File: src/rtl/cpz_timer_if.sv
// cpz_timer_if -- CP0 register access bus (mfc0 / mtc0).
//   addr    : CP0 register number
//   we      : mtc0 write enable
//   wd      : mtc0 write data
//   DataOut : mfc0 read data (combinational from the CP0 block)
// Modports: master = pipeline side, slave = CP0 block side.
interface cpz_timer_if;
  logic [4:0]  addr;
  logic        we;
  logic [31:0] wd;
  logic [31:0] DataOut;

  modport master (output addr, output we, output wd, input DataOut);
  modport slave  (input addr, input we, input wd, output DataOut);
endinterface

File: src/rtl/cpz_timer.sv
// cpz_timer -- MIPS-style coprocessor 0 with exception control and an
// optional Count/Compare timer.
// Ports:
//   clk        : single clock, all state changes on posedge
//   reset      : synchronous active-low reset
//   bus        : cpz_timer_if.slave (addr, we, wd, DataOut)
//   PC4M       : PC+4 of the M-stage instruction
//   ExcBD      : M-stage instruction sits in a branch delay slot
//   ExcCodeM   : synchronous exception code from M (0 = none)
//   BadVAddrM  : faulting address for AdEL/AdES
//   ERET       : eret in M
//   HWInt      : level-sensitive external interrupt lines
//   ExcHandle  : redirect to handler this cycle (combinational)
//   EPC        : exception return address
//   TimerIrq   : timer interrupt pending flag
// Configuration: define CPZ_TIMER_EN to build the Count/Compare timer.
// Without it, registers 9 and 11 read 0, ignore writes, and TimerIrq is 0.
module cpz_timer #(
  parameter int          NUM_HWINT = 5,
  parameter logic [31:0] PRID_VAL  = 32'h0001_BF52
) (
  input  logic                 clk,
  input  logic                 reset,
  cpz_timer_if.slave           bus,
  input  logic [31:0]          PC4M,
  input  logic                 ExcBD,
  input  logic [4:0]           ExcCodeM,
  input  logic [31:0]          BadVAddrM,
  input  logic                 ERET,
  input  logic [NUM_HWINT-1:0] HWInt,
  output logic                 ExcHandle,
  output logic [31:0]          EPC,
  output logic                 TimerIrq
);

  localparam logic [4:0] REG_BADVADDR = 5'd8;
  localparam logic [4:0] REG_COUNT    = 5'd9;
  localparam logic [4:0] REG_COMPARE  = 5'd11;
  localparam logic [4:0] REG_SR       = 5'd12;
  localparam logic [4:0] REG_CAUSE    = 5'd13;
  localparam logic [4:0] REG_EPC      = 5'd14;
  localparam logic [4:0] REG_PRID     = 5'd15;

  // Architectural state
  logic [31:0]          sr;
  logic                 causeBd;
  logic [1:0]           causeSw;
  logic [NUM_HWINT-1:0] causeHw;
  logic [4:0]           causeExc;
  logic [31:0]          epcReg;
  logic [31:0]          badVAddr;

  // Derived signals
  logic [4:0]  hwIpPad;
  logic [7:0]  ipVec;
  logic        intPending;
  logic        mtc0Ok;
  logic        timerBit;
  logic [31:0] countRd;
  logic [31:0] compareRd;
  logic [31:0] causeView;
  logic [31:0] epcNext;

  // Pad the registered hardware lines out to the five IP slots [14:10]
  always_comb begin
    hwIpPad = 5'd0;
    hwIpPad[NUM_HWINT-1:0] = causeHw;
  end

  // Interrupt/exception decision and derived values
  always_comb begin
    ipVec      = {timerBit, hwIpPad, causeSw};
    intPending = sr[0] & (|(ipVec & sr[15:8]));
    ExcHandle  = ~sr[1] & ((ExcCodeM != 5'd0) | intPending);
    // mtc0 loses to both an exception and an eret in the same cycle
    mtc0Ok     = bus.we & ~ExcHandle & ~ERET;
    causeView  = {causeBd, 15'd0, ipVec, 1'b0, causeExc, 2'b00};
    // Word-align PC+4, then step back to the faulting (or branch) instruction
    epcNext    = (PC4M & 32'hFFFF_FFFC) - (ExcBD ? 32'd8 : 32'd4);
  end

  // mfc0 read mux
  always_comb begin
    case (bus.addr)
      REG_BADVADDR: bus.DataOut = badVAddr;
      REG_COUNT:    bus.DataOut = countRd;
      REG_COMPARE:  bus.DataOut = compareRd;
      REG_SR:       bus.DataOut = sr;
      REG_CAUSE:    bus.DataOut = causeView;
      REG_EPC:      bus.DataOut = epcReg;
      REG_PRID:     bus.DataOut = PRID_VAL;
      default:      bus.DataOut = 32'd0;
    endcase
  end

  // SR / Cause / EPC / BadVAddr update: exception > eret > mtc0
  always_ff @(posedge clk) begin
    if (!reset) begin
      sr       <= 32'h0000_FF11;
      causeBd  <= 1'b0;
      causeSw  <= 2'b00;
      causeHw  <= '0;
      causeExc <= 5'd0;
      epcReg   <= 32'd0;
      badVAddr <= 32'd0;
    end else begin
      causeHw <= HWInt;
      if (ExcHandle) begin
        sr[1]    <= 1'b1;
        causeBd  <= ExcBD;
        causeExc <= intPending ? 5'd0 : ExcCodeM;
        epcReg   <= epcNext;
        if (!intPending && ((ExcCodeM == 5'd4) || (ExcCodeM == 5'd5))) begin
          badVAddr <= BadVAddrM;
        end
      end else if (ERET) begin
        sr[1] <= 1'b0;
      end else if (mtc0Ok) begin
        case (bus.addr)
          REG_SR:    sr      <= bus.wd;
          REG_CAUSE: causeSw <= bus.wd[9:8];
          REG_EPC:   epcReg  <= bus.wd;
          default:   ;
        endcase
      end
    end
  end

  assign EPC = epcReg;

`ifdef CPZ_TIMER_EN
  logic [31:0] count;
  logic [31:0] compare;
  logic        timerIrqR;

  // Free-running Count, Compare register and sticky match flag
  always_ff @(posedge clk) begin
    if (!reset) begin
      count     <= 32'd0;
      compare   <= 32'd0;
      timerIrqR <= 1'b0;
    end else begin
      if (mtc0Ok && (bus.addr == REG_COUNT)) begin
        count <= bus.wd;
      end else begin
        count <= count + 32'd1;
      end
      // A Compare write acknowledges the interrupt, even against a match
      if (mtc0Ok && (bus.addr == REG_COMPARE)) begin
        compare   <= bus.wd;
        timerIrqR <= 1'b0;
      end else if (count == compare) begin
        timerIrqR <= 1'b1;
      end
    end
  end

  assign timerBit  = timerIrqR;
  assign countRd   = count;
  assign compareRd = compare;
`else
  assign timerBit  = 1'b0;
  assign countRd   = 32'd0;
  assign compareRd = 32'd0;
`endif

  assign TimerIrq = timerBit;

endmodule
File: src/flat_wrapper.sv
// flat-port wrapper written by rule: the top's interface ports become plain ports
module cpz_timer_flat 
#(
  parameter int          NUM_HWINT = 5,
  parameter logic [31:0] PRID_VAL  = 32'h0001_BF52
)
  (clk, reset, PC4M, ExcBD, ExcCodeM, BadVAddrM, ERET, HWInt, ExcHandle, EPC, TimerIrq, bus_addr, bus_we, bus_wd, bus_DataOut);
  cpz_timer_if bus_i ();
  input  logic clk;
  input  logic reset;
  input  logic [31:0] PC4M;
  input  logic ExcBD;
  input  logic [4:0] ExcCodeM;
  input  logic [31:0] BadVAddrM;
  input  logic ERET;
  input  logic [NUM_HWINT-1:0] HWInt;
  output logic ExcHandle;
  output logic [31:0] EPC;
  output logic TimerIrq;
  input wire logic [$bits(bus_i.addr)-1:0] bus_addr;
  input wire logic [$bits(bus_i.we)-1:0] bus_we;
  input wire logic [$bits(bus_i.wd)-1:0] bus_wd;
  output wire logic [$bits(bus_i.DataOut)-1:0] bus_DataOut;
  assign bus_i.addr = bus_addr;
  assign bus_i.we = bus_we;
  assign bus_i.wd = bus_wd;
  assign bus_DataOut = bus_i.DataOut;
  cpz_timer #(.NUM_HWINT(NUM_HWINT), .PRID_VAL(PRID_VAL)) u_core (.clk(clk), .reset(reset), .bus(bus_i), .PC4M(PC4M), .ExcBD(ExcBD), .ExcCodeM(ExcCodeM), .BadVAddrM(BadVAddrM), .ERET(ERET), .HWInt(HWInt), .ExcHandle(ExcHandle), .EPC(EPC), .TimerIrq(TimerIrq));
endmodule
File: config.mk
export PLATFORM = asap7
export DESIGN_NAME = cpz_timer_flat
export DESIGN_NICKNAME = d
export VERILOG_FILES = /design/src/rtl/cpz_timer_if.sv /design/src/rtl/cpz_timer.sv /design/src/flat_wrapper.sv
export SDC_FILE = /design/constraint.sdc
export NUM_CORES = 1
export LEC_CHECK = 0
export ABC_CLOCK_PERIOD_IN_PS = 520
export BUFFER_PORTS_ARGS = -buffer_cell BUFx3_ASAP7_75t_R
export CORE_UTILIZATION = 40
export CORNER = WC
export DETAILED_ROUTE_END_ITERATION = 12
export PLACE_DENSITY = 0.66
export SYNTH_ARGS = -nofsm -noshare
export SYNTH_HDL_FRONTEND = slang
export SYNTH_SLANG_ARGS = --single-unit
export TNS_END_PERCENT = 50
File: constraint.sdc
# times in ps, capacitances in fF
create_clock -name clk -period 520 [get_ports clk]
set_input_delay 104 -clock clk [delete_from_list [all_inputs] [get_ports clk]]
set_output_delay 104 -clock clk [all_outputs]
set_load 2 [all_outputs]
==> metrics.md, run 1 <==
| Metric | Value |
|---|---|
| First DRT Iteration DRCs | 231 |
| CP Class | in -> out |
| Leak Pwr | 1510 nW |
| Deepest clock path buffer count | 2 |
| All-Layer GR Usage | 0.0943 |
| RD Place Congestion | 0.570 |
| Total gr overflow | 0 |
| Worst vdd ir | 1.38 mV |
| Cells after Synth | 741 |
| Half-perimeter wire length after placement | 1830 um |
| Hold-critical path endpoint | u_core.causeHw[0] |
| Std-Cell Rows | 55 |
| Commonest non-fill, non-tap cell in the layout | BUFx3 |
| Worst r2r src | u_core.causeSw[1] |
| DRT M2 WL | 986 um |
| Yosys warns | 1 |
| Via Count | 7041 |
| M4 WL | 225 um |
| First-pass detailed-route iteration total | 4 |
| Max Slew Vio Count | 0 |
| PwrDens | 3770 nW/um^2 |
| Netlist cell types | 36 |
| Vias in the first global route | 6400 |
| Cell Area, Synth | 92.1 um^2 |
| M3 routed WL | 990 um |
| CP Capture Type | output port |
| Status | finished clean |
| Worst-Skew Late Latency | 103 ps |
| CTS tree | done |
| Critical Path RT | 416 ps |
| Area grow syn2layout | 19.9% |
| Residual DRC count | 0 |
| Hold Fails Final Rpt | 0 |
| Clk sink count | 109 |
| Number of fillers in the final layout | 1210 |
| Top FF cell, synth | DFFHQNx1 |
| Antenna-violating nets left | 0 |
| Unrepaired setup endpoints after global routing | no |
| H-tree levels | 3 |
| Port bufs | 178 |
| Critical Path AT | 410 ps |
| Max incr delay on CP | 67 ps |
| CTS Buf Count | 9 |
| Ys async rst share | 0 |
| Finished Layout Cells | 991 |
| Max cap viols | 0 |
| Post-Layout Inst Area | 110 um^2 |
| Most frequent cells in the layout | BUFx3, DFFHQNx1, OA211x2, NAND2x1 |
| Top-area cell type share of the netlist area | 0.345 |
| Placed Cells | 953 |
| Die X | 17.2 um |
| Slew @ Worst Pin | 172 ps |
| Tmin final | 514 ps |
| Critical R2R Capture | u_core.sr[28] |
| Clk slew on worst S/H paths | 53 ps |
| Cell repeated most along the worst path | BUFx3 |
| First-pass GRT wire length | 3480 um |
| Endpoints failing setup | 0 |
| Clk_skew | 10.5 ps |
| Hold crit path type | in -> reg |
| Core area | 225 um^2 |
| Net count after synthesis | 857 |
| Highest-delay cell along the critical path | OR4x1 |
| Top cells by area, synth | DFFHQNx1, OA211x2, BUFx2, NAND2x1, AO21x1 |
| DR WL/cell | 2.38 um |
| Flop and latch count out of synthesis | 109 |
| Slew HR | 0.462 |
| Die Span Y | 17.2 um |
| Worst Hold Launch | HWInt[0] |
| Yosys top cell by area | DFFHQNx1 |
| Worst R2R Setup Slack | 13 ps |
| Starting Density | 0.410 |
| Max Freq | 1940 MHz |
| Syn Area/Cell | 0.124 um^2 |
| I/O pin count | 182 |
| Vias/cell | 7.10 |
| # hold bufs at CTS | 0 |
| Sequential-to-total area share from yosys stat | 0.345 |
| Root Driver | BUFx4 |
| Nets | 992 |
| Hold Path Depth | 2 |
| DP Area | 106 um^2 |
| Period Utilization, post-route | 0.989 |
| Die ar. | 295 um^2 |
| Worst Path Max Fanout | 4 |
| DR top layer | M5 |
| Pin count of the biggest net entering global routing | 84 |
| Antenna fix cells | 0 |
| Worst-path cell chain | BUFx3 -> OR4x1 -> BUFx3 -> OR2x2 -> OA22x2 -> OA211x2 -> INVx1 -> BUFx3 |
| Startpoint class of the critical path | primary input |
| Layout cell share with drive strength beyond 1 | 0.526 |
| Post-Route WL | 2360 um |
| Worst R2R Path Depth | 9 |
==> state kept, by name (all words and copies together) (netlist names) <==
signal and flops:
u_core.causeExc 5, u_core.causeSw 2, u_core.causeHw 5, u_core.EPC 32, u_core.causeBd 1, u_core.badVAddr 32, u_core.sr 32
==> report_power, final <==
part,total [mW],switching (mW),internal (mW)
registers,0.209,0.00646,0.202
logic,0.0840,0.0364,0.0464
clock network,0.123,0.0711,0.0520
total,0.416,0.114,0.300
==> metal layers <==
| metal | GRT usage | vias up |
|---|---|---|
| M1 | - | 2781 |
| M2 | 0.231 | 3670 |
| M3 | 0.160 | 452 |
| M4 | 0.0315 | 138 |
| M5 | 0.0440 | 0 |
| M6 | 0 | 0 |
| M7 | 0 | - |
==> through the flow <==
stage	utilization	setup WS (ps)	hold slack [ps]	TNS, ps	power [mW]
floorplan	-	-12.1	100	-46.0	0.264
global placement	0.471	-30.4	103	-342	0.298
detailed placement	0.471	-32.3	103	-356	0.298
CTS	0.489	1.66	18.7	0	0.416
global route	0.492	0.417	12.8	0	0.426
finish	0.492	5.51	19.1	0	0.416
==> cell usage after synthesis, types with 7 or more instances <==
cell type	number
OR4x1	8
OA22x2	9
XOR2x2	13
DFFHQNx1	109
AOI211x1	14
AND2x2	36
OAI21x1	7
OA222x2	10
OAI22x1	17
OA21x2	9
NAND2x1	85
OA211x2	88
OR3x1	18
AO21x1	58
OR2x2	18
BUFx2	115
INVx1	64
AND3x1	17
==> layout make-up <==
class | count | area [um^2] | share of cell area
Multi-Input combinational cell | 444 | 48.2 | 0.437
Sequential cell | 109 | 31.8 | 0.288
Timing Repair Buffer | 247 | 21.7 | 0.197
Tap cell | 110 | 3.21 | 0.0291
Inverter | 64 | 2.92 | 0.0264
Clock buffer | 11 | 1.56 | 0.0141
Clock inverter | 5 | 0.948 | 0.00859
Tie cell | 1 | 0.0437 | 0.000396
==> kinds of logic after synthesis <==
logic type,synth area share
flip-flops,0.345
buffers and inverters,0.131
XOR/XNOR,0.0372
other,0.000475
AND/OR/NAND/NOR,0.197
AO/OA/AOI/OAI,0.290
==> worst max path at each step <==
| stage | start | to | slack [ps] | cells past startpoint |
|---|---|---|---|---|
| 2_1_floorplan | PC4M[18] | u_core.EPC[29] | -12 | 8 |
| 3_5_place_dp | PC4M[12] | u_core.EPC[24] | -32 | 7 |
| 5_1_grt | bus_addr[3] | bus_DataOut[13] | 0.4 | 9 |
| 6_report | bus_addr[4] | bus_DataOut[13] | 6 | 8 |
| 3_3_place_gp | PC4M[12] | u_core.EPC[24] | -30 | 7 |
| 4_1_cts | bus_addr[2] | bus_DataOut[6] | 2 | 9 |
==> critical path, delay by kind of cell <==
family,cells,cell delay [ps]
buf+inv,4,102
compound gates,2,96
simple gates,2,107
==> what timing repair did <==
| item | in CTS | in global routing |
|---|---|---|
| endpoints found under the hold margin | 0 | 0 |
| gates cloned | 1 | 1 |
| pin swaps | 5 | 5 |
| endpoints found under the setup margin | 10 | 11 |
| setup buffers | 16 | 4 |
| gates resized for setup | 6 | 10 |
Power figures use the tool's default switching activity.
==> run 2, diff against run 1 <==
==> constraint.sdc (replaced) <==
# times in ps, capacitances in fF
create_clock -name clk -period 520 [get_ports clk]
set_input_delay 104 -clock clk [delete_from_list [all_inputs] [get_ports clk]]
set_output_delay 104 -clock clk [all_outputs]
set_load 5 [all_outputs]
==> run 2 against run 1 <==
First-iteration DRC count decreased by 23%. Combinational power grew 11%. Die area unchanged. Via count is 1.1% higher. Maximum frequency is 1.0% lower. Non-clock buffer count increased by 3. Clock power is essentially flat. Core utilization rose by 0.50 points. Critical endpoint is now bus_DataOut[6].
==> metrics.md, run 2 (synthesized netlist as in run 1, its figures left out) <==
| Metric | Value |
|---|---|
| Clk sink count | 109 (unchanged) |
| Clk_skew | 8.08 ps (-2.47 ps) |
| Tmin final | 520 ps (+5.26 ps) |
| Antenna-violating nets left | 0 (unchanged) |
| Unrepaired setup endpoints after global routing | yes |
| Worst vdd ir | 1.10 mV (-20%) |
| Hold Fails Final Rpt | 0 (unchanged) |
| Port bufs | 178 (unchanged) |
| Highest-delay cell along the critical path | OR5x1 |
| Most frequent cells in the layout | BUFx3, DFFHQNx1, OA211x2, NAND2x1, AO21x1 |
| Power Internal | 0.302 mW (+0.53%) |
| First-pass GRT wire length | 3520 um (+1.2%) |
| Die ar. | 295 um^2 (unchanged) |
| Die X | 17.2 um (unchanged) |
| H-tree levels | 3 (unchanged) |
| DP Area | 106 um^2 (+0.33%) |
| Post-Route WL | 2360 um (about the same) |
| Critical Path RT | 416 ps (about the same) |
| Vias in the first global route | 6422 (+0.34%) |
| Max incr delay on CP | 94 ps (+26 ps) |
| CP Class | in -> out |
| Switching part of the total power | 0.288 (+0.0140) |
| All-Layer GR Usage | 0.0954 (+0.00109) |
| Slew @ Worst Pin | 159 ps (-13.1 ps) |
| Worst-Skew Late Latency | 102 ps (about the same) |
| Logic pwr share | 0.220 (+0.018) |
| Commonest non-fill, non-tap cell in the layout | BUFx3 |
| First-pass detailed-route iteration total | 4 (unchanged) |
| Psw | 0.123 mW (+7.8%) |
| Slew HR | 0.503 (+0.0410) |
| Period Utilization, post-route | 1.00 (+0.0101) |
| Half-perimeter wire length after placement | 1840 um (+0.64%) |
| Status | finished clean |
| Std-Cell Rows | 55 (unchanged) |
| CTS tree | done |
| RD Place Congestion | 0.574 (+0.61%) |
| DR WL/cell | 2.37 um (-0.22%) |
| Deepest clock path buffer count | 2 (unchanged) |
| Place WS | -37.6 ps (-5.32 ps) |
| Residual DRC count | 0 (unchanged) |
| Clock power share | 0.290 (-0.006) |
| Via Count | 7117 (+1.1%) |
| Final worst setup slack | 0.246 ps (-5.26 ps) |
| CTS Buf Count | 9 (unchanged) |
| Leak Pwr | 1540 nW (+1.8%) |
| Root Driver | BUFx4 |
| First DRT Iteration DRCs | 179 (-23%) |
| Reg power frac | 0.490 (-0.012) |
| Antenna fix cells | 0 (unchanged) |
| Hold crit path type | in -> reg |
| Worst-path cell chain | BUFx12f -> INVx5 -> OR5x1 -> BUFx3 -> OA22x2 -> OA211x2 -> INVx2 -> BUFx4f |
| Endpoints failing setup | 0 (unchanged) |
| Starting Density | 0.410 (unchanged) |
| Vias/cell | 7.16 (+0.77%) |
| Critical Path AT | 416 ps (+5 ps) |
| Max cap viols | 0 (unchanged) |
| Worst Path Max Fanout | 4 (unchanged) |
| Core area | 225 um^2 (unchanged) |
| Die Span Y | 17.2 um (unchanged) |
| Post-Layout Inst Area | 112 um^2 (+1.0%) |
| Pin count of the biggest net entering global routing | 48 (-43%) |
| I/O pin count | 182 (unchanged) |
| Layout cell share with drive strength beyond 1 | 0.531 (+0.00500) |
| Max Freq | 1920 MHz (-1.0%) |
| Max Slew Vio Count | 0 (unchanged) |
| Clk slew on worst S/H paths | 52 ps (-2 ps) |
| Register Area | 31.8 um^2 (unchanged) |
| CP Capture Type | output port |
| Nets | 995 (+0.30%) |
| Number of fillers in the final layout | 1246 (+3.0%) |
| PwrDens | 3820 nW/um^2 (+1.5%) |
| Area grow syn2layout | 21.1% |
| Area of the multi-input gates | 48.3 um^2 (+0.18%) |
| Total gr overflow | 0 (unchanged) |
| Startpoint class of the critical path | primary input |
| Power Total | 0.426 mW (+2.5%) |
## run 2: changes by cell type in the layout (fill, tap and decap cells not counted), sizes merged
cell and change:
BUF +3
## run 2: layout make-up
cell class | instances | share of cell area
multi-input combinational | 444 | 0.433
clock inverter | 5 | 0.00863
tap | 110 | 0.0288
tie | 1 | 0.000392
inverter | 64 | 0.0269
clock buffer | 11 | 0.0140
sequential | 109 | 0.285
timing repair buffer | 250 | 0.203
## run 2: path summary, 6_finish.rpt
kind | from | end | slack, ps | cells past startpoint
setup / recovery | bus_addr[2] | bus_DataOut[6] | 0.2 | 8
hold / removal | HWInt[0] | u_core.causeHw[0] | 21 | 2
setup reg to reg | u_core.causeHw[0] | u_core.sr[30] | 17 | 9
hold reg to reg | u_core.causeExc[2] | u_core.causeExc[2] | 103 | 2
## run 2: metrics by stage
stage	util	hold WS, ps	TNS [ps]	instances
after floorplan	-	100	-57.1	741
after global placement	0.473	103	-481	959
after detailed placement	0.473	103	-508	959
after CTS	0.494	18.4	-1.30	991
after global routing	0.497	12.4	-11.5	994
final	0.497	20.6	0	994
## run 2: routing by layer
metal  wire length [um]  track usage  up-vias
M1                    -            -     2785
M2                 1010        0.234     3781
M3                 1010        0.165      418
M4                  192       0.0258      133
M5                  151       0.0456        0
M6                    0            0        0
M7                    0            0        -
## run 2: repair_timing
item,CTS,global route
gates cloned,2,0
setup buffers,14,3
resized for setup,31,8
pin swaps,12,7
endpoints found under the setup margin,16,11
hold buffers,0,0
## run 2: critical path, delay by kind of cell
family	cells	cell delay (ps)
AO/OA/AOI/OAI	2	97
buffers and inverters	5	118
AND/OR/NAND/NOR	1	94
## run 2: power by group through the flow
| stage | Combinational, mW | Sequential [mW] | Clock [mW] |
|---|---|---|---|
| 2_1_floorplan | 0.0574 | 0.215 | 0 |
| 3_3_place_gp | 0.0895 | 0.217 | 0 |
| 3_5_place_dp | 0.0897 | 0.217 | 0 |
| 4_1_cts | 0.0929 | 0.209 | 0.123 |
| 5_1_grt | 0.0976 | 0.209 | 0.130 |
| 6_report | 0.0935 | 0.209 | 0.124 |
==> run 3, diff against run 2 <==
--- a/config.mk
+++ b/config.mk
@@ -5,12 +5,12 @@
 export SDC_FILE = /design/constraint.sdc
 export NUM_CORES = 1
 export LEC_CHECK = 0
-export ABC_CLOCK_PERIOD_IN_PS = 520
+export ABC_CLOCK_PERIOD_IN_PS = 600
 export BUFFER_PORTS_ARGS = -buffer_cell BUFx3_ASAP7_75t_R
 export CORE_UTILIZATION = 40
 export CORNER = WC
 export DETAILED_ROUTE_END_ITERATION = 12
-export PLACE_DENSITY = 0.66
+export PLACE_DENSITY = 0.64
 export SYNTH_ARGS = -nofsm -noshare
 export SYNTH_HDL_FRONTEND = slang
 export SYNTH_SLANG_ARGS = --single-unit
==> constraint.sdc (replaced) <==
# times in ps, capacitances in fF
create_clock -name clk -period 600 [get_ports clk]
set_input_delay 120 -clock clk [delete_from_list [all_inputs] [get_ports clk]]
set_output_delay 120 -clock clk [all_outputs]
set_load 5 [all_outputs]
==> run 3 against run 2 <==
Cell area is 4.1% lower. Die area stayed put. Sequential cell count stayed put. Via count is 1.3% lower. Global-route usage is 0.15 points lower. Worst setup slack better by 19 ps. Non-clock buffer count is 40 lower. Clock power is 22% lower. Sequential share of layout area is 1.2 points higher. Sequential power is 13% lower. Cell count is 4.0% lower. Register-to-register slack better by 75 ps. Critical endpoint is now ExcHandle. Largest power group unchanged.
==> metrics.md, run 3 (synthesized netlist as in run 1, its figures left out) <==
| Metric | Value |
|---|---|
| Slew @ Worst Pin | 198 ps (+39.3 ps) |
| Vias in the first global route | 6359 (-0.98%) |
| PwrDens | 3310 nW/um^2 (-13%) |
| Logic pwr share | 0.216 (-0.004) |
| Max Freq | 1720 MHz |
| CTS Buf Count | 9 (unchanged) |
| DRT M2 WL | 1020 um (+0.99%) |
| Port bufs | 178 (unchanged) |
| Clk slew on worst S/H paths | 57 ps (+6 ps) |
| Tmin final | 581 ps |
| Final worst setup slack | 19.0 ps (+18.8 ps) |
| Die X | 17.2 um (unchanged) |
| Nets | 955 (-4.0%) |
| Status | finished clean |
| CP Capture Type | output port |
| Die Span Y | 17.2 um (unchanged) |
| Worst r2r src | u_core.sr[10] |
| Max cap viols | 0 (unchanged) |
| # hold bufs at CTS | 0 (unchanged) |
| Hold crit path type | in -> reg |
| Half-perimeter wire length after placement | 1830 um (-0.84%) |
| Worst Hold Launch | HWInt[0] |
| Commonest non-fill, non-tap cell in the layout | BUFx3 |
| Critical R2R Capture | u_core.badVAddr[26] |
| Hold Path Depth | 2 (unchanged) |
| M3 routed WL | 1010 um (about the same) |
| Clk sink count | 109 (unchanged) |
| Slew HR | 0.380 (-0.123) |
| I/O pin count | 182 (unchanged) |
| Residual DRC count | 0 (unchanged) |
| DR WL/cell | 2.46 um (+3.8%) |
| Clock power share | 0.274 (-0.016) |
| Switching part of the total power | 0.310 (+0.0222) |
| Core area | 225 um^2 (unchanged) |
| Endpoints failing setup | 0 (unchanged) |
| Via Count | 7027 (-1.3%) |
| Worst-Skew Late Latency | 104 ps (+2 ps) |
| Startpoint class of the critical path | flip-flop |
| Pin count of the biggest net entering global routing | 65 (+35%) |
| Antenna fix cells | 0 (unchanged) |
| Vias/cell | 7.37 (+2.9%) |
| Worst vdd ir | 0.923 mV (-16%) |
| Place WS | 11.9 ps (+49.6 ps) |
| First-pass GRT wire length | 3470 um (-1.4%) |
| Antenna-violating nets left | 0 (unchanged) |
| Hold Fails Final Rpt | 0 (unchanged) |
| Clk_skew | 11.1 ps (+2.99 ps) |
| Critical Path RT | 480 ps (+64 ps) |
| Post-Route WL | 2350 um (-0.42%) |
| First-pass detailed-route iteration total | 4 (unchanged) |
| Critical Path AT | 461 ps (+45 ps) |
| Root Driver | BUFx4 |
| CTS tree | done |
| Area grow syn2layout | 16.2% |
| Setup TNS | 0 ps (unchanged) |
| First DRT Iteration DRCs | 197 (+10%) |
| Period Utilization, post-route | 0.968 |
| All-Layer GR Usage | 0.0939 (-0.00151) |
| Power Internal | 0.243 mW (-19%) |
| Worst R2R Setup Slack | 93 ps (+75 ps) |
| Psw | 0.110 mW (-10%) |
| H-tree levels | 3 (unchanged) |
| Std-Cell Rows | 55 (unchanged) |
| Max Slew Vio Count | 0 (unchanged) |
| RD Place Congestion | 0.567 (-1.3%) |
| Leak Pwr | 1430 nW (-7.0%) |
| Layout cell share with drive strength beyond 1 | 0.500 (-0.0305) |
| Unrepaired setup endpoints after global routing | no |
| Worst Path Max Fanout | 35 (+31) |
| Starting Density | 0.410 (unchanged) |
| Reg power frac | 0.511 (+0.021) |
| Most frequent cells in the layout | BUFx3, DFFHQNx1, OA211x2, NAND2x1, INVx1 |
| Power Total | 0.354 mW (-17%) |
| Die ar. | 295 um^2 (unchanged) |
| Total gr overflow | 0 (unchanged) |
| CP Class | reg -> out |
| Worst R2R Path Depth | 7 (-2) |
| Deepest clock path buffer count | 2 (unchanged) |
| M4 WL | 198 um (+3.1%) |
| Hold-critical path endpoint | u_core.causeHw[0] |
## run 3: metrics by stage
step           hold WS (ps)  utilization  instance area (um^2)  instances
2_1_floorplan           100            -                  92.1        741
4_1_cts                31.5        0.474                   106        947
6_report               33.1        0.476                   107        954
5_1_grt                23.9        0.476                   107        954
3_5_place_dp            103        0.462                   104        929
3_3_place_gp            103        0.462                   104        929
## run 3: power groups by stage
stage / combinational [mW] / sequential [mW] / clock [mW]
floorplan: 0.0498 / 0.186 / 0
global placement: 0.0761 / 0.188 / 0
detailed placement: 0.0763 / 0.188 / 0
CTS: 0.0766 / 0.181 / 0.0976
global route: 0.0796 / 0.181 / 0.103
finish: 0.0764 / 0.181 / 0.0969
## run 3: final cells by class
class                           count  area (um^2)
Tie cell                            1       0.0437
Timing Repair Buffer              210         18.3
Inverter                           64         2.83
Clock inverter                      7         1.68
Fill cell                        1237          118
Sequential cell                   109         31.8
Clock buffer                        9        0.919
Tap cell                          110         3.21
Multi-Input combinational cell    444         48.2
## run 3: worst max-delay path by stage
| stage | startpoint | endpoint | cells after the start |
|---|---|---|---|
| floorplan | bus_addr[2] | bus_DataOut[21] | 6 |
| global placement | PC4M[12] | u_core.EPC[21] | 8 |
| detailed placement | PC4M[12] | u_core.EPC[21] | 8 |
| CTS | u_core.sr[13] | ExcHandle | 6 |
| global route | u_core.sr[10] | ExcHandle | 6 |
| finish | u_core.sr[10] | ExcHandle | 6 |
## run 3: worst max-delay path, cell delays in order (launching register included)
cell and delay, ps:
DFFHQNx1 98, OA222x2 57, AO31x2 41, AO21x1 40, INVx2 16, BUFx10 47
BUFx3 49
## run 3: layer usage
metal	global-route usage	part of all wire
M6	0	0
M2	0.234	0.43
M3	0.162	0.43
M5	0.0392	0.054
M7	0	0
M4	0.0281	0.084
## run 3: what timing repair did
action                     in CTS  in global routing
gates resized for setup         1                  1
setup endpoints to repair       1                  1
setup buffers                   2                  7
